==> src/rtl/twi_slave_logic_if.sv <==
// Bus/handshake bundle for twi_slave_logic: the TWI lines plus the
// register-file strobe port. The slave modport is the responder's view,
// the master modport is the view of whatever drives the bus and serves the
// register file.
interface twi_slave_logic_if;
  logic       iScl;
  logic       iSda;
  logic       oSda;
  logic [7:0] oRegAddr;
  logic [7:0] oRegWrData;
  logic       oRegWrEn;
  logic       oRegRdEn;
  logic [7:0] iRegRdData;
  logic       oBusy;

  modport slave (
    input  iScl, iSda, iRegRdData,
    output oSda, oRegAddr, oRegWrData, oRegWrEn, oRegRdEn, oBusy
  );

  modport master (
    output iScl, iSda, iRegRdData,
    input  oSda, oRegAddr, oRegWrData, oRegWrEn, oRegRdEn, oBusy
  );
endinterface

==> src/rtl/twi_slave_logic.sv <==
// TWI (I2C) target: START/STOP decode, 7-bit address match, 8-bit register
// pointer, byte moves to/from a register file over one-cycle strobes.
// Optional macro TWI_SLAVE_GLITCH_FILTER_EN inserts a stable-count filter of
// FILTER_LEN cycles after the synchronisers (edge latency 3 + FILTER_LEN).
//
// state     | meaning
// S_IDLE    | bus free, waiting for START
// S_ADDR    | shifting the address/R-W byte
// S_A_ACK   | ACKing the address byte
// S_PTR     | shifting the register pointer byte
// S_P_ACK   | ACKing the pointer byte
// S_WR      | shifting a write data byte
// S_W_ACK   | ACKing a write data byte, pointer bumped at its end
// S_RD      | driving a read data byte MSB first
// S_RD_MACK | released, sampling the master ACK/NACK
// S_IGNORE  | not addressed or NACKed, waiting for START/STOP
module twi_slave_logic #(
  parameter logic [6:0] SLAVE_ADDR = 7'h21,
  parameter int         FILTER_LEN = 4
) (
  input logic             iPlbClk,
  input logic             iPlbReset,
  twi_slave_logic_if.slave bus
);

  typedef enum logic [3:0] {
    S_IDLE, S_ADDR, S_A_ACK, S_PTR, S_P_ACK, S_WR, S_W_ACK, S_RD, S_RD_MACK, S_IGNORE
  } state_t;

  if (FILTER_LEN < 1) begin : g_bad_filter_len
    $error("FILTER_LEN must be at least 1");
  end

  logic scl_s1, scl_s2, sda_s1, sda_s2;
  logic scl_f, sda_f, scl_q, sda_q;

  // Two-flop synchronisers on the asynchronous bus lines.
  always_ff @(posedge iPlbClk) begin
    if (iPlbReset) begin
      scl_s1 <= 1'b1;
      scl_s2 <= 1'b1;
      sda_s1 <= 1'b1;
      sda_s2 <= 1'b1;
    end else begin
      scl_s1 <= bus.iScl;
      scl_s2 <= scl_s1;
      sda_s1 <= bus.iSda;
      sda_s2 <= sda_s1;
    end
  end

`ifdef TWI_SLAVE_GLITCH_FILTER_EN
  localparam int FCW = $clog2(FILTER_LEN + 1);
  logic [FCW-1:0] scl_cnt, sda_cnt;

  // Stable-count filter: a line only changes after FILTER_LEN differing samples in a row.
  always_ff @(posedge iPlbClk) begin
    if (iPlbReset) begin
      scl_f   <= 1'b1;
      sda_f   <= 1'b1;
      scl_cnt <= '0;
      sda_cnt <= '0;
    end else begin
      if (scl_s2 == scl_f) begin
        scl_cnt <= '0;
      end else if (scl_cnt == FCW'(FILTER_LEN - 1)) begin
        scl_f   <= scl_s2;
        scl_cnt <= '0;
      end else begin
        scl_cnt <= scl_cnt + 1'b1;
      end
      if (sda_s2 == sda_f) begin
        sda_cnt <= '0;
      end else if (sda_cnt == FCW'(FILTER_LEN - 1)) begin
        sda_f   <= sda_s2;
        sda_cnt <= '0;
      end else begin
        sda_cnt <= sda_cnt + 1'b1;
      end
    end
  end
`else
  assign scl_f = scl_s2;
  assign sda_f = sda_s2;
`endif

  // Previous-sample copies for edge detection.
  always_ff @(posedge iPlbClk) begin
    if (iPlbReset) begin
      scl_q <= 1'b1;
      sda_q <= 1'b1;
    end else begin
      scl_q <= scl_f;
      sda_q <= sda_f;
    end
  end

  logic scl_rise, scl_fall, start_det, stop_det;
  assign scl_rise  = scl_f & ~scl_q;
  assign scl_fall  = ~scl_f & scl_q;
  assign start_det = scl_f & scl_q & sda_q & ~sda_f;
  assign stop_det  = scl_f & scl_q & ~sda_q & sda_f;

  state_t     state, state_n;
  logic       ack_ph, ack_ph_n;
  logic [3:0] bit_cnt, bit_cnt_n;
  logic [7:0] shreg, shreg_n, byte_in;
  logic       rw, rw_n;
  logic       osda, osda_n;
  logic [7:0] reg_addr, addr_n, wr_data, wdata_n;
  logic       wr_en, wr_en_n, rd_en, rd_en_n, rd_pend, busy, busy_n;

  assign byte_in = {shreg[6:0], sda_f};

  // State and datapath registers; reset releases SDA on the edge it is sampled.
  always_ff @(posedge iPlbClk) begin
    if (iPlbReset) begin
      state    <= S_IDLE;
      ack_ph   <= 1'b0;
      bit_cnt  <= '0;
      shreg    <= '0;
      rw       <= 1'b0;
      osda     <= 1'b1;
      reg_addr <= '0;
      wr_data  <= '0;
      wr_en    <= 1'b0;
      rd_en    <= 1'b0;
      rd_pend  <= 1'b0;
      busy     <= 1'b0;
    end else begin
      state    <= state_n;
      ack_ph   <= ack_ph_n;
      bit_cnt  <= bit_cnt_n;
      shreg    <= shreg_n;
      rw       <= rw_n;
      osda     <= osda_n;
      reg_addr <= addr_n;
      wr_data  <= wdata_n;
      wr_en    <= wr_en_n;
      rd_en    <= rd_en_n;
      rd_pend  <= rd_en;
      busy     <= busy_n;
    end
  end

  // Next-state and datapath decode; bus conditions win over bit handling.
  always_comb begin
    state_n   = state;
    ack_ph_n  = ack_ph;
    bit_cnt_n = bit_cnt;
    shreg_n   = shreg;
    rw_n      = rw;
    osda_n    = osda;
    addr_n    = reg_addr;
    wdata_n   = wr_data;
    wr_en_n   = 1'b0;
    rd_en_n   = 1'b0;
    busy_n    = busy;
    if (start_det) begin
      state_n   = S_ADDR;
      bit_cnt_n = '0;
      ack_ph_n  = 1'b0;
      osda_n    = 1'b1;
      busy_n    = 1'b0;
    end else if (stop_det) begin
      state_n  = S_IDLE;
      ack_ph_n = 1'b0;
      osda_n   = 1'b1;
      busy_n   = 1'b0;
    end else begin
      case (state)
        S_ADDR, S_PTR, S_WR: begin
          if (scl_rise) begin
            shreg_n   = byte_in;
            bit_cnt_n = bit_cnt + 4'd1;
            if (bit_cnt == 4'd7) begin
              ack_ph_n = 1'b0;
              if (state == S_ADDR) begin
                if (shreg[6:0] == SLAVE_ADDR) begin
                  rw_n    = sda_f;
                  busy_n  = 1'b1;
                  state_n = S_A_ACK;
                end else begin
                  state_n = S_IGNORE;
                end
              end else if (state == S_PTR) begin
                addr_n  = byte_in;
                state_n = S_P_ACK;
              end else begin
                wdata_n = byte_in;
                wr_en_n = 1'b1;
                state_n = S_W_ACK;
              end
            end
          end
        end
        S_A_ACK, S_P_ACK, S_W_ACK: begin
          if (scl_fall) begin
            if (!ack_ph) begin
              osda_n   = 1'b0;
              ack_ph_n = 1'b1;
              // Fetch the first read byte early so its MSB is ready at the ACK release.
              if (state == S_A_ACK && rw) rd_en_n = 1'b1;
            end else begin
              osda_n    = 1'b1;
              ack_ph_n  = 1'b0;
              bit_cnt_n = '0;
              if (state == S_A_ACK) begin
                if (rw) begin
                  state_n = S_RD;
                  osda_n  = shreg[7];
                  shreg_n = {shreg[6:0], 1'b1};
                end else begin
                  state_n = S_PTR;
                end
              end else begin
                state_n = S_WR;
                if (state == S_W_ACK) addr_n = reg_addr + 8'd1;
              end
            end
          end
        end
        S_RD: begin
          if (scl_rise) begin
            bit_cnt_n = bit_cnt + 4'd1;
          end else if (scl_fall) begin
            if (bit_cnt == 4'd8) begin
              osda_n   = 1'b1;
              ack_ph_n = 1'b0;
              state_n  = S_RD_MACK;
            end else begin
              osda_n  = shreg[7];
              shreg_n = {shreg[6:0], 1'b1};
            end
          end
        end
        S_RD_MACK: begin
          if (scl_rise && !ack_ph) begin
            if (!sda_f) begin
              ack_ph_n = 1'b1;
              addr_n   = reg_addr + 8'd1;
              rd_en_n  = 1'b1;
            end else begin
              state_n = S_IGNORE;
            end
          end else if (scl_fall && ack_ph) begin
            ack_ph_n  = 1'b0;
            bit_cnt_n = '0;
            state_n   = S_RD;
            osda_n    = shreg[7];
            shreg_n   = {shreg[6:0], 1'b1};
          end
        end
        default: ;
      endcase
    end
    // Read data arrives one cycle after the strobe; no bit moves in that cycle.
    if (rd_pend) shreg_n = bus.iRegRdData;
  end

  assign bus.oSda       = osda;
  assign bus.oRegAddr   = reg_addr;
  assign bus.oRegWrData = wr_data;
  assign bus.oRegWrEn   = wr_en;
  assign bus.oRegRdEn   = rd_en;
  assign bus.oBusy      = busy;

endmodule

==> src/flat_wrapper.sv <==
// flat-port wrapper written by rule: the top's interface ports become plain ports
module twi_slave_logic_flat 
#(
  parameter logic [6:0] SLAVE_ADDR = 7'h21,
  parameter int         FILTER_LEN = 4
)
  (iPlbClk, iPlbReset, bus_iScl, bus_iSda, bus_iRegRdData, bus_oSda, bus_oRegAddr, bus_oRegWrData, bus_oRegWrEn, bus_oRegRdEn, bus_oBusy);
  twi_slave_logic_if bus_i ();
  input logic iPlbClk;
  input logic iPlbReset;
  input wire logic [$bits(bus_i.iScl)-1:0] bus_iScl;
  input wire logic [$bits(bus_i.iSda)-1:0] bus_iSda;
  input wire logic [$bits(bus_i.iRegRdData)-1:0] bus_iRegRdData;
  output wire logic [$bits(bus_i.oSda)-1:0] bus_oSda;
  output wire logic [$bits(bus_i.oRegAddr)-1:0] bus_oRegAddr;
  output wire logic [$bits(bus_i.oRegWrData)-1:0] bus_oRegWrData;
  output wire logic [$bits(bus_i.oRegWrEn)-1:0] bus_oRegWrEn;
  output wire logic [$bits(bus_i.oRegRdEn)-1:0] bus_oRegRdEn;
  output wire logic [$bits(bus_i.oBusy)-1:0] bus_oBusy;
  assign bus_i.iScl = bus_iScl;
  assign bus_i.iSda = bus_iSda;
  assign bus_i.iRegRdData = bus_iRegRdData;
  assign bus_oSda = bus_i.oSda;
  assign bus_oRegAddr = bus_i.oRegAddr;
  assign bus_oRegWrData = bus_i.oRegWrData;
  assign bus_oRegWrEn = bus_i.oRegWrEn;
  assign bus_oRegRdEn = bus_i.oRegRdEn;
  assign bus_oBusy = bus_i.oBusy;
  twi_slave_logic #(.SLAVE_ADDR(SLAVE_ADDR), .FILTER_LEN(FILTER_LEN)) u_core (.iPlbClk(iPlbClk), .iPlbReset(iPlbReset), .bus(bus_i));
endmodule
==> config.mk <==
export PLATFORM = asap7
export DESIGN_NAME = twi_slave_logic_flat
export DESIGN_NICKNAME = d
export VERILOG_FILES = /design/src/rtl/twi_slave_logic_if.sv /design/src/rtl/twi_slave_logic.sv /design/src/flat_wrapper.sv
export SDC_FILE = /design/constraint.sdc
export NUM_CORES = 1
export LEC_CHECK = 0
export BUFFER_PORTS_ARGS = -buffer_cell BUFx2_ASAP7_75t_R
export CORE_MARGIN = 2
export CORE_UTILIZATION = 50
export CORNER = TC
export DETAILED_ROUTE_END_ITERATION = 8
export GPL_TIMING_DRIVEN = 1
export PLACE_DENSITY = 0.71
export SKIP_LAST_GASP = 1
export SYNTH_ARGS = -nofsm -noshare
export SYNTH_HDL_FRONTEND = slang
export SYNTH_SLANG_ARGS = --single-unit
export TNS_END_PERCENT = 100
==> constraint.sdc <==
# times in ps, capacitances in fF
create_clock -name iPlbClk -period 500 [get_ports iPlbClk]
set_clock_uncertainty 5 [all_clocks]
set_input_delay 25 -clock iPlbClk [delete_from_list [all_inputs] [get_ports iPlbClk]]
set_output_delay 25 -clock iPlbClk [all_outputs]
set_load 0.5 [all_outputs]
# --- Word level (Yosys, flattened, before mapping) ---
# Cells that the tools add are included.
totals:
  regBits: 45
  inputBits: 12
  output_inout_bits: 20
  word_cells: 193
op_classes:
  add_sub_neg: 2
  n_eq_ne: 51
  mux: 77
  n_bitwise: 18
  reduce_logical: 26
op_table:
  columns: ["operator", "count"]
  rows:
  - ["$mux 8", 23]
  - ["$mux 4", 17]
  - ["$pmux 8 s4", 1]
  - ["$mux 1", 27]
  - ["$reduce_and 13->1", 2]
  - ["$ne 3x1->1 const B", 8]
  - ["$ne 4x1->1 const B", 6]
  - ["$pmux 8 s3", 1]
  - ["$ne 2x1->1 const B", 11]
  - ["$reduce_and 7->1", 3]
  - ["$eq 4x3->1 const B", 5]
  - ["$reduce_and 10->1", 2]
  - ["$pmux 4 s4", 1]
  - ["$ne 2x2->1 const B", 7]
  - ["$pmux 4 s3", 1]
  - ["$not 1->1", 11]
  - ["$ne 3x2->1 const B", 3]
  - ["$reduce_and 9->1", 1]
  - ["$reduce_bool 3->1", 3]
  - ["$reduce_or 3->1", 3]
  - ["$add 8x1->8 const B", 1]
  - ["$eq 4x2->1 const B", 2]
  - ["$eq 4x4->1 const B", 2]
  - ["$and 1x1->1", 7]
  - ["22 further kinds", 26]

# --- Depth between registers and ports, before layout ---
# Gate-level depths: netlist (run 1).
logic_depth:
  depth_word: 9
  ltp_mapped: 9

# --- Worst setup path after synthesis (run 1) ---
# OpenSTA, ideal clock, no wires.
synth_timing:
  kind: "reg-to-reg"
  startpoint: "register u_core.bit_cnt[0]"
  endpoint: "register u_core.reg_addr[7], in the netlist u_core.bus.oRegAddr[7]"
  setup_time_ps: 20.6
  arrival_time_ps: 302.0
  t_required_ps: 474.4
  path_slack_ps: 172.5
  path_stages_with_launch: 8
  path_buffers: 1
  synth_period_minus_slack_ps: 327.5
  path_cell_list: "DFFHQNx1 OR2x2 OR5x1 AO32x1 OR5x1 BUFx6f OAI21x1 AND4x1"
synth_via:
  elab_chain_cells: 3
synth_lines:
  columns: ["element", "line_no", "rtl"]
  rows:
  - ["start, declared", "twi_slave_logic.sv:106", "logic [3:0] bit_cnt, bit_cnt_n;"]
  - ["start signal, assigned", "twi_slave_logic.sv:133", "bit_cnt <= bit_cnt_n;"]
  - ["$eq 4x3->1", "twi_slave_logic.sv:176", "if (bit_cnt == 4'd7) begin"]
  - ["$ne 2x1->1 (no source line)", null, null]
  - ["$reduce_and 13->1 (no source line)", null, null]
  - ["end signal, assigned", "twi_slave_logic.sv:137", "reg_addr <= addr_n;"]
  - ["end, declared", "twi_slave_logic.sv:110", "logic [7:0] reg_addr, addr_n, wr_data, wdata_n;"]
# No other way between the ends.
# A chain may end at the register's enable or synchronous reset.

# --- Final worst setup path (run 1) ---
layout_timing:
  startpoint: "register u_core.state[1]"
  endpoint: "register u_core.reg_addr[3], in the netlist u_core.bus.oRegAddr[3]"
layout_via:
  elab_chain_cells: 4
  elab_cells_between_ends: 22
  classes_between: "17 x eq/ne; 1 x mux; 4 x reduce/logical"
layout_lines:
  columns: ["element", "line_no", "rtl"]
  rows:
  - ["start, declared", "twi_slave_logic.sv:104", "state_t state, state_n;"]
  - ["start signal, assigned", "twi_slave_logic.sv:131", "state <= state_n;"]
  - ["$eq 4x3->1 (tied with other cells)", "twi_slave_logic.sv:171", "case (state)"]
  - ["$reduce_or 3->1", "twi_slave_logic.sv:171", null]
  - ["$ne 2x1->1 (no source line) (tied with other cells)", null, null]
  - ["$reduce_and 13->1 (no source line)", null, null]
# Parallel ways exist; a longest one is shown, timed or not.

==> results.yml, run 1 <==
status:
  status: "complete, no violations"
placement:
  dpl.hpwl_um: 622
  dp.cells: 401
  portBuffers: 31
  pre_cts_slack_ps: 121
  routabilityCongestion: 0.599
worst_setup_path:
  endpoint: "u_core.bus.oRegAddr[3]"
  cp_slowest_cell: "DFFHQNx1"
  r2r-start: "u_core.state[1]"
  r2r_end: "u_core.bus.oRegAddr[3]"
  crit_required_ps: 540
  max_stage_delay_ps: 90
  crit_family: "simple AND/OR/NAND/NOR gates"
  path_buf_inv: 1
  cp-startpoint: "u_core.state[1]"
  crit_cells: 6
  worst-setup-path-type: "flip-flop to flip-flop"
  arrival_ps: 429
  rrSetupSlack_ps: 111
  crit_fanout: 12
  ff2ff_path_depth: 6
  cp-end-kind: "flip-flop"
  worstSetupStartpointType: "flip-flop"
  crit_chain: "AND3x2 -> AO22x1 -> NOR2x1 -> OR5x1 -> INVx2 -> AO32x1"
finish:
  diodes: 0
  mostFrequentLayoutCells: "BUFx2 (49), INVx1 (46), DFFHQNx1 (45), AND2x2 (25), OA21x2 (25)"
  final_util_pct: 59.1
  layout.nets: 371
  final_common_cell: "BUFx2"
  area_growth_pct: 11.9
  drive_gt1_share_pct: 37.8
  instances_no_fill: 422
timing:
  post-route-period-util_pct: 77.8
  hold_violations: 0
  max_freq_mhz: 2570
  fin_crit_ps: 389
  tightest_slew_ps: 152
  fin_tns_setup_ps: 0
  drv_slew: 0
  rsz0062_at_grt: "false"
  setup_viol: 0
  max-slew-margin-rel_pct: 52.5
  layout_setup_ws_ps: 111
global_routing:
  grt_pass1_vias: 2713
  grtUsageTotal_pct: 6.21
  grt_max_degree: 26
  grt_pass1_wl_mm: 1.35
  grt-ovfl-total: 0
routing:
  drtIter0Drc: 97
  postRouteAntennaNets: 0
  vias_per_cell: 7.37
  drcViolationCount: 0
  routedWlPerCell_um: 1.99
  wl_um: 840
  vias: 3111
  firstDrtPassIters: 4
clock_tree:
  cts_sinks: 45
  htree_num_levels: 2
  tritoncts: "done"
  cts.clk_slew.worst_paths_ps: 47
  clockBufferDepth: 2
  clock_latency_ps: 59
  cts_setup_buffers: 0
  cts_root_buf: "BUFx2"
  cts_buffers: 5
  cts_resized: 0
floorplan:
  die_width_um: 12.8
  die_y_um: 12.8
  die-area_um2: 163
  initial_utilization_pct: 52.9
  row_count: 31
  ios: 32
  fp.coreArea_um2: 72.8
yosys:
  yosysUniqueCellTypes: 33
  synthFlopType: "DFFHQNx1"
  avgSynthCellArea_um2: 0.119
  syn_inst: 323
  async_flop_share_pct: 0
  seq_area_frac_synth_pct: 34.1
  synth_fp_nets: 335
  synth_seq_cells: 45
  ys_warn_count: 1
  syn-cell-area_um2: 38.5
hold_path:
  whs_path_depth: 4
  hold_class: "input port to flip-flop"
  hp-start: "bus_iRegRdData[0]"
power:
  vdd_drop_max_mv: 3.08
  powerDensity_nw_per_um2: 11000
  power.leakage_nw: 39.4
flow_run:
  drv_cap: 0
[cells in the mapped netlist (4+ instances only)]
master | instances | area (µm²)
AND4x1 | 8 | 0.816
AO32x1 | 16 | 1.87
BUFx2 | 11 | 0.802
BUFx3 | 5 | 0.437
OA211x2 | 17 | 1.98
NAND2x1 | 10 | 0.875
AND2x2 | 25 | 2.19
OR3x1 | 22 | 1.92
NOR2x1 | 17 | 1.49
OR4x1 | 10 | 1.02
DFFHQNx1 | 45 | 13.1
OR5x1 | 5 | 0.583
INVx1 | 46 | 2.01
AO21x1 | 14 | 1.22
OA21x2 | 25 | 2.55
OR2x2 | 7 | 0.612
AOI21x1 | 4 | 0.467
AND3x1 | 11 | 0.962
[worst register-to-register path, stage by stage, from the launching register on]
cell	delay [ps]
DFFHQNx1	90
AND3x2	53
AO22x1	59
NOR2x1	21
OR5x1	85
INVx2	34
AO32x1	31
[sequential cells by signal, summed over array words and instances, names as in the netlist, 4 cells and up]
signal and cells:
u_core.shreg 8, u_core.bus.oRegAddr 8, u_core.bit_cnt 4, u_core.state 4
u_core.bus.oRegWrData 8
[stage by stage]
stage	hold WS [ps]	total power (W)	area (µm²)
after global routing	3.33	0.000489	43.0
after detailed placement	41.2	0.000413	41.3
after CTS	5.42	0.000471	43.0
after floorplan	30.1	0.000394	38.5
final	7.70	0.000474	43.0
after global placement	41.4	0.000414	41.3
[power by group]
| part | switching, W | internal [W] | total [W] | leakage (nW) |
|---|---|---|---|---|
| registers | 0.0000221 | 0.000129 | 0.000151 | 9.89 |
| logic | 0.000143 | 0.000120 | 0.000263 | 28.6 |
| clock network | 0.0000382 | 0.0000213 | 0.0000595 | 0.904 |
| total | 0.000204 | 0.000270 | 0.000474 | 39.4 |
[per-layer routing]
| layer | up-vias | wire (µm) | track usage [%] | part of all wire (%) |
|---|---|---|---|---|
| M1 | 1224 | - | - | - |
| M2 | 1589 | 344 | 15.5 | 41 |
| M3 | 262 | 366 | 11.0 | 44 |
| M4 | 36 | 107 | 2.25 | 13 |
| M5 | 0 | 21 | 1.51 | 2.5 |
| M6 | 0 | 0 | 0 | 0 |
| M7 | - | 0 | 0 | 0 |
[worst min path at each step]
| stage | endpoint | slack, ps |
|---|---|---|
| after floorplan | u_core.scl_s1 | 30 |
| after global placement | u_core.scl_f | 41 |
| after detailed placement | u_core.sda_f | 41 |
| after CTS | u_core.shreg[0] | 5 |
| final | u_core.shreg[0] | 8 |
| after global routing | u_core.shreg[0] | 3 |
[final cells by class]
class / instances / area (µm²)
Multi-Input combinational cell: 212 / 21.8
Inverter: 49 / 2.19
Timing Repair Buffer: 46 / 3.38
Clock buffer: 6 / 0.569
Clock inverter: 2 / 0.204
Tap cell: 62 / 1.81
Sequential cell: 45 / 13.1
Fill cell: 379 / 29.7
[cell families after synthesis]
group                  Yosys count  synth area share [%]
AND/OR/NAND/NOR                119                  28.5
buffers and inverters           66                  9.29
flip-flops                      45                  34.1
AO/OA/AOI/OAI                   91                  27.3
XOR/XNOR                         2                 0.834
[timing repair]
| item | CTS | global route |
|---|---|---|
| endpoints found under the hold margin | 13 | 0 |
| hold buffers | 13 | 0 |
| setup endpoints to repair | 0 | 0 |
(Power assumes the default switching activity.)
==> inputs of run 2 (changes only) <==
--- a/config.mk
+++ b/config.mk
@@ -5,13 +5,14 @@
 export SDC_FILE = /design/constraint.sdc
 export NUM_CORES = 1
 export LEC_CHECK = 0
+export ABC_AREA = 1
 export BUFFER_PORTS_ARGS = -buffer_cell BUFx2_ASAP7_75t_R
 export CORE_MARGIN = 2
 export CORE_UTILIZATION = 50
 export CORNER = TC
 export DETAILED_ROUTE_END_ITERATION = 8
 export GPL_TIMING_DRIVEN = 1
-export PLACE_DENSITY = 0.71
+export PLACE_DENSITY = 0.73
 export SKIP_LAST_GASP = 1
 export SYNTH_ARGS = -nofsm -noshare
 export SYNTH_HDL_FRONTEND = slang
==> constraint.sdc (replaced) <==
# times in ps, capacitances in fF
create_clock -name iPlbClk -period 350 [get_ports iPlbClk]
set_clock_uncertainty 5 [all_clocks]
set_input_delay 17.5 -clock iPlbClk [delete_from_list [all_inputs] [get_ports iPlbClk]]
set_output_delay 17.5 -clock iPlbClk [all_outputs]
set_load 0.5 [all_outputs]
==> run 2 against run 1 <==
Final cell count is 24% higher. Power grew 46%. First-iteration DRC count decreased by 26%. Sequential cell count unchanged. Worst setup slack lost 95 ps. Utilization shrank 1.2 points. Clock-buffer cell count did not move. Global-route usage decreased by 0.43 points. Clock power is 25% higher. Sequential share of layout area fell by 5.5 points. Critical path type unchanged. Largest cell class unchanged. Highest routed layer unchanged.
==> results.yml, run 2 <==
finish:
  drive_gt1_share_pct: 25.9
  layout.nets: 463
  seqCellArea_um2: 13.1
  multi_input_area_um2: 29.5
  area_growth_pct: 11.7
  final_common_cell: "NAND2x1"
  mostFrequentLayoutCells: "NAND2x1 (81), INVx1 (55), BUFx2 (50), DFFHQNx1 (44), NOR2x1 (39)"
  fillCellCount: 501
  stdcell_area_um2: 52.6
  diodes: 0
timing:
  post-route-period-util_pct: 95.6
  fin_tns_setup_ps: 0
  max-slew-margin-rel_pct: 71.8
  fin_crit_ps: 334
  setup_viol: 0
  drv_slew: 0
  max_freq_mhz: 2990
  rsz0062_at_grt: "false"
  hold_violations: 0
  tightest_slew_ps: 90.2
floorplan:
  die_width_um: 13.7
  fp.coreArea_um2: 90.8
  die_y_um: 13.7
  row_count: 35
  ios: 32
  initial_utilization_pct: 51.8
  die-area_um2: 188
yosys:
  ys_warn_count: 1
  syn_inst: 403
  netlist_top_cells_area: "DFFHQNx1 (28%), NAND2x1 (15%), AOI21x1 (8.7%)"
  yosys.area.top_type_share_pct: 27.9
  avgSynthCellArea_um2: 0.117
  synth_fp_nets: 415
  yosys-top-cells-count: "NAND2x1 (81), INVx1 (55), DFFHQNx1 (45), NOR2x1 (39), AOI21x1 (35)"
  async_flop_share_pct: 0
  yosysUniqueCellTypes: 31
  synthFlopType: "DFFHQNx1"
  seq_area_frac_synth_pct: 27.9
  synth_seq_cells: 45
  yosys.cell_count.top_type: "NAND2x1"
  syn-cell-area_um2: 47.1
  netlist.top_cell.by_area: "DFFHQNx1"
global_routing:
  grt_pass1_wl_mm: 1.47
  grt-ovfl-total: 0
  grt_pass1_vias: 3135
  grtUsageTotal_pct: 5.79
  grt_max_degree: 19
power:
  combPwrFrac_pct: 60.4
  powerDensity_nw_per_um2: 13100
  power.leakage_nw: 49.8
  vdd_drop_max_mv: 3.36
  seq_power_share_pct: 28.9
  switching_share_pct: 49.7
  p_int_w: 0.000347
  power_switching_w: 0.000343
  clkPwrFrac_pct: 10.7
flow_run:
  drv_cap: 0
hold_path:
  hold_class: "input port to flip-flop"
placement:
  post_dp_cell_area_um2: 51.0
  dpl.hpwl_um: 723
  portBuffers: 31
  routabilityCongestion: 0.625
worst_setup_path:
  cp_slowest_cell: "DFFHQNx1"
  r2r-start: "u_core.state[0]"
  crit_fanout: 8
  arrival_ps: 371
  rrSetupSlack_ps: 16
  endpoint: "u_core.shreg[6]"
  worst-setup-path-type: "flip-flop to flip-flop"
  max_stage_delay_ps: 85
  crit_chain: "INVx5 -> NAND2x2 -> NOR2x2 -> NAND2x2 -> AND3x1 -> NAND2x1 -> OAI21x1 -> NAND2x1 -> AOI21x1"
  crit_required_ps: 386
  cp-end-kind: "flip-flop"
  ff2ff_path_depth: 9
  worstSetupStartpointType: "flip-flop"
  r2r_end: "u_core.shreg[6]"
  cp-startpoint: "u_core.state[0]"
status:
  status: "complete, no violations"
routing:
  firstDrtPassIters: 5
  drcViolationCount: 0
  vias_per_cell: 6.32
  postRouteAntennaNets: 0
  routedWlPerCell_um: 1.71
  vias: 3298
  wl_um: 892
  drtIter0Drc: 72
clock_tree:
  cts.clk_slew.worst_paths_ps: 44
  tritoncts: "done"
  htree_num_levels: 2
  cts_buffers: 5
  clock_latency_ps: 58
  cts_root_buf: "BUFx2"
  clockBufferDepth: 2
  cts_sinks: 45
==> run 2: changes by cell type in the layout (fill, tap and decap cells not counted), moves of 16 or more <==
cell / change
NAND2x1: +71
AOI21x1: +31
NOR2x1: +22
OA21x2: -18
OR3x1: -17
AND2x2: -16
AO32x1: -16
NAND3x1: +16
==> run 2: how the worst min path moves through the flow <==
| stage | from | endpoint | slack (ps) | depth (start not counted) |
|---|---|---|---|---|
| after floorplan | bus_iScl | u_core.scl_s1 | 23 | 1 |
| after global placement | bus_iScl | u_core.scl_s1 | 39 | 2 |
| after detailed placement | bus_iSda | u_core.sda_s1 | 39 | 2 |
| after CTS | bus_iScl | u_core.scl_s1 | 2 | 4 |
| after global routing | bus_iScl | u_core.scl_s1 | 0.5 | 4 |
| final | bus_iScl | u_core.scl_s1 | 4 | 4 |
==> run 2: kinds of logic after synthesis <==
family | Yosys count | synth area share [%]
AO/OA/AOI/OAI | 95 | 22.1
XOR/XNOR | 3 | 1.02
buffers and inverters | 77 | 9.47
flip-flops | 45 | 27.9
AND/OR/NAND/NOR | 183 | 39.6
==> run 2: worst max-delay path: cells and delay by family, from the launching register on <==
kind / cells / cell delay (ps)
AO/OA/AOI/OAI: 2 / 58
buffers and inverters: 1 / 17
flip-flops: 1 / 85
AND/OR/NAND/NOR: 6 / 149
==> run 2: stage by stage <==
step                hold WS, ps  total power [W]  util, %  instances  worst slack, ps
floorplan                  22.6         0.000572        -        403             45.4
global placement           38.9         0.000616     56.2        501             18.7
detailed placement         39.0         0.000619     56.2        501             15.4
CTS                        2.48         0.000692     57.9        522             7.54
global route              0.475         0.000718     57.9        522             5.23
finish                     4.18         0.000690     57.9        522             15.5
==> run 2: power groups by stage <==
stage	combinational (W)	sequential [W]	clock, W
finish	0.000416	0.000199	0.0000741
global route	0.000437	0.000201	0.0000803
global placement	0.000410	0.000206	0
floorplan	0.000374	0.000197	0
detailed placement	0.000413	0.000206	0
CTS	0.000417	0.000199	0.0000759
==> run 2: per-layer routing <==
layer / vias to the layer above / wire length [µm] / GRT usage [%]
M2: 1747 / 342 / 12.5
M5: 0 / 28 / 1.56
M7: - / 0 / 0
M1: 1373 / - / -
M6: 0 / 0 / 0
M3: 149 / 435 / 12.0
M4: 29 / 87 / 1.92
==> run 2: final cells by class <==
type,count,area share [%]
Inverter,62,5.57
Multi-Input combinational cell,281,56.1
Sequential cell,45,25.0
Clock buffer,6,0.831
Tap cell,70,3.88
Clock inverter,2,0.333
Timing Repair Buffer,56,8.31
==> run 2: repair_timing <==
action	CTS	global route
hold endpoints to repair	16	0
setup buffers	0	0
setup endpoints to repair	0	8
hold buffers	13	0
gates resized for setup	0	1
==> inputs of run 3 (changes only) <==
--- a/config.mk
+++ b/config.mk
@@ -10,8 +10,10 @@
 export CORE_MARGIN = 2
 export CORE_UTILIZATION = 50
 export CORNER = TC
+export CTS_CLUSTER_SIZE = 16
 export DETAILED_ROUTE_END_ITERATION = 8
 export GPL_TIMING_DRIVEN = 1
+export MAX_ROUTING_LAYER = M5
 export PLACE_DENSITY = 0.73
 export SKIP_LAST_GASP = 1
 export SYNTH_ARGS = -nofsm -noshare
==> run 3 against run 2 <==
Register-to-register slack about the same. First-iteration DRC count increased by 5.6%. Die area did not move.
==> results.yml, run 3 (synthesized netlist as in run 2, its figures left out) <==
finish:
  drive_gt1_share_pct: 25.9
  diodes: 0
  area_growth_pct: 13.2
  final_common_cell: "NAND2x1"
  final_util_pct: 58.7
  seqCellArea_um2: 13.1
  fillCellCount: 528
  layout.nets: 463
  multi_input_area_um2: 29.5
  stdcell_area_um2: 53.3
  mostFrequentLayoutCells: "NAND2x1 (81), INVx1 (55), BUFx2 (50), DFFHQNx1 (44), NOR2x1 (39)"
timing:
  max_freq_mhz: 2990
  tightest_slew_ps: 91.1
  rsz0062_at_grt: "false"
  fin_tns_setup_ps: 0
  drv_slew: 0
  setup_viol: 0
  fin_crit_ps: 335
  worst_hold_slack_ps: 3.56
  hold_violations: 0
  post-route-period-util_pct: 95.6
  max-slew-margin-rel_pct: 71.5
global_routing:
  grt-ovfl-total: 0
  m3_usage_pct: 12.2
  grtUsageTotal_pct: 7.59
  grt_pass1_vias: 3263
  grt_max_degree: 19
  grt_pass1_wl_mm: 1.48
  grt.busiest_layer: "M2"
  m2_usage_pct: 12.4
  m4_usage_pct: 1.98
power:
  powerDensity_nw_per_um2: 13900
  power.leakage_nw: 51.0
  vdd_drop_max_mv: 3.51
routing:
  wl_um: 902
  routedWlPerCell_um: 1.73
  drcViolationCount: 0
  drtIter0Drc: 76
  vias: 3309
  dr_wl_m4_um: 76
  vias_per_cell: 6.34
  m3_wirelength_um: 449
  wirelength_m2_um: 349
  postRouteAntennaNets: 0
  firstDrtPassIters: 4
hold_path:
  hold_class: "input port to flip-flop"
floorplan:
  die_width_um: 13.7
  initial_utilization_pct: 51.8
  die-area_um2: 188
  fp.coreArea_um2: 90.8
  die_y_um: 13.7
  ios: 32
  row_count: 35
clock_tree:
  cts_buffers: 5
  htree_num_levels: 2
  tritoncts: "done"
  cts.clk_slew.worst_paths_ps: 44
  cts_sinks: 45
  cts_root_buf: "BUFx2"
  clock_latency_ps: 58
  clockBufferDepth: 2
placement:
  post_dp_cell_area_um2: 51.0
  portBuffers: 31
  dpl.hpwl_um: 714
  routabilityCongestion: 0.724
worst_setup_path:
  arrival_ps: 372
  crit_fanout: 14
  worstSetupStartpointType: "flip-flop"
  crit_required_ps: 388
  worst-setup-path-type: "flip-flop to flip-flop"
  cp-end-kind: "flip-flop"
status:
  status: "complete, no violations"
flow_run:
  drv_cap: 0
==> run 3: cell count changes in the layout (fill, tap and decap cells not counted) <==
cell / delta
INVx5: -1
BUFx24: +2
INVx3: -1
==> run 3: area by class of cell <==
| cell class | count | share of cell area (%) |
|---|---|---|
| clock buffers | 8 | 2.46 |
| inverters | 62 | 5.50 |
| multi-input cells | 281 | 55.4 |
| flip-flops and latches | 45 | 24.6 |
| well taps | 70 | 3.83 |
| repair buffers | 56 | 8.21 |
==> run 3: path summary, 6_finish.rpt <==
| kind | from | end | slack, ps | cells after the start |
|---|---|---|---|---|
| worst max register to register | u_core.state[3] | u_core.bit_cnt[3] | 15 | 11 |
| worst max-delay path | u_core.state[3] | u_core.bit_cnt[3] | 15 | 11 |
| worst min-delay path | bus_iSda | u_core.sda_s1 | 4 | 4 |
| worst min register to register | u_core.scl_s1 | u_core.scl_f | 40 | 1 |
==> run 3: critical path, cell delays in order, from the launching register on <==
cell,delay [ps]
DFFHQNx1,84
INVx6,19
NAND2x1,16
NOR2x2,30
NOR2x2,26
BUFx6f,30
INVx3,18
NAND2x1,16
NAND2x2,19
OR2x6,28
NAND2x1,11
AOI21x1,13
==> run 3: what timing repair did <==
| action | in CTS | in global routing |
|---|---|---|
| setup buffers | 0 | 0 |
| hold buffers | 13 | 0 |
| hold endpoints to repair | 12 | 0 |
| setup endpoints to repair | 0 | 8 |
| resized for setup | 0 | 1 |
==> run 3: report_power, final <==
| group | total (W) | switching (W) | internal [W] |
|---|---|---|---|
| Clock | 0.000127 | 0.0000529 | 0.0000738 |
| Combinational | 0.000416 | 0.000268 | 0.000148 |
| Sequential | 0.000199 | 0.0000207 | 0.000178 |
| Total | 0.000742 | 0.000342 | 0.000400 |
==> run 3: layer usage <==
metal | part of all wire (%) | vias to the layer above
M7 | 0 | -
M1 | - | 1373
M6 | 0 | 0
M3 | 50 | 145
M4 | 8.4 | 25
M2 | 39 | 1766
M5 | 3.0 | 0
==> run 3: metrics by stage <==
step           power [W]  worst slack, ps  std cells
2_1_floorplan   0.000572             45.4        403
3_3_place_gp    0.000616             18.6        501
3_5_place_dp    0.000618             16.4        501
4_1_cts         0.000743             8.69        522
5_1_grt         0.000769             4.83        522
6_report        0.000742             15.3        522
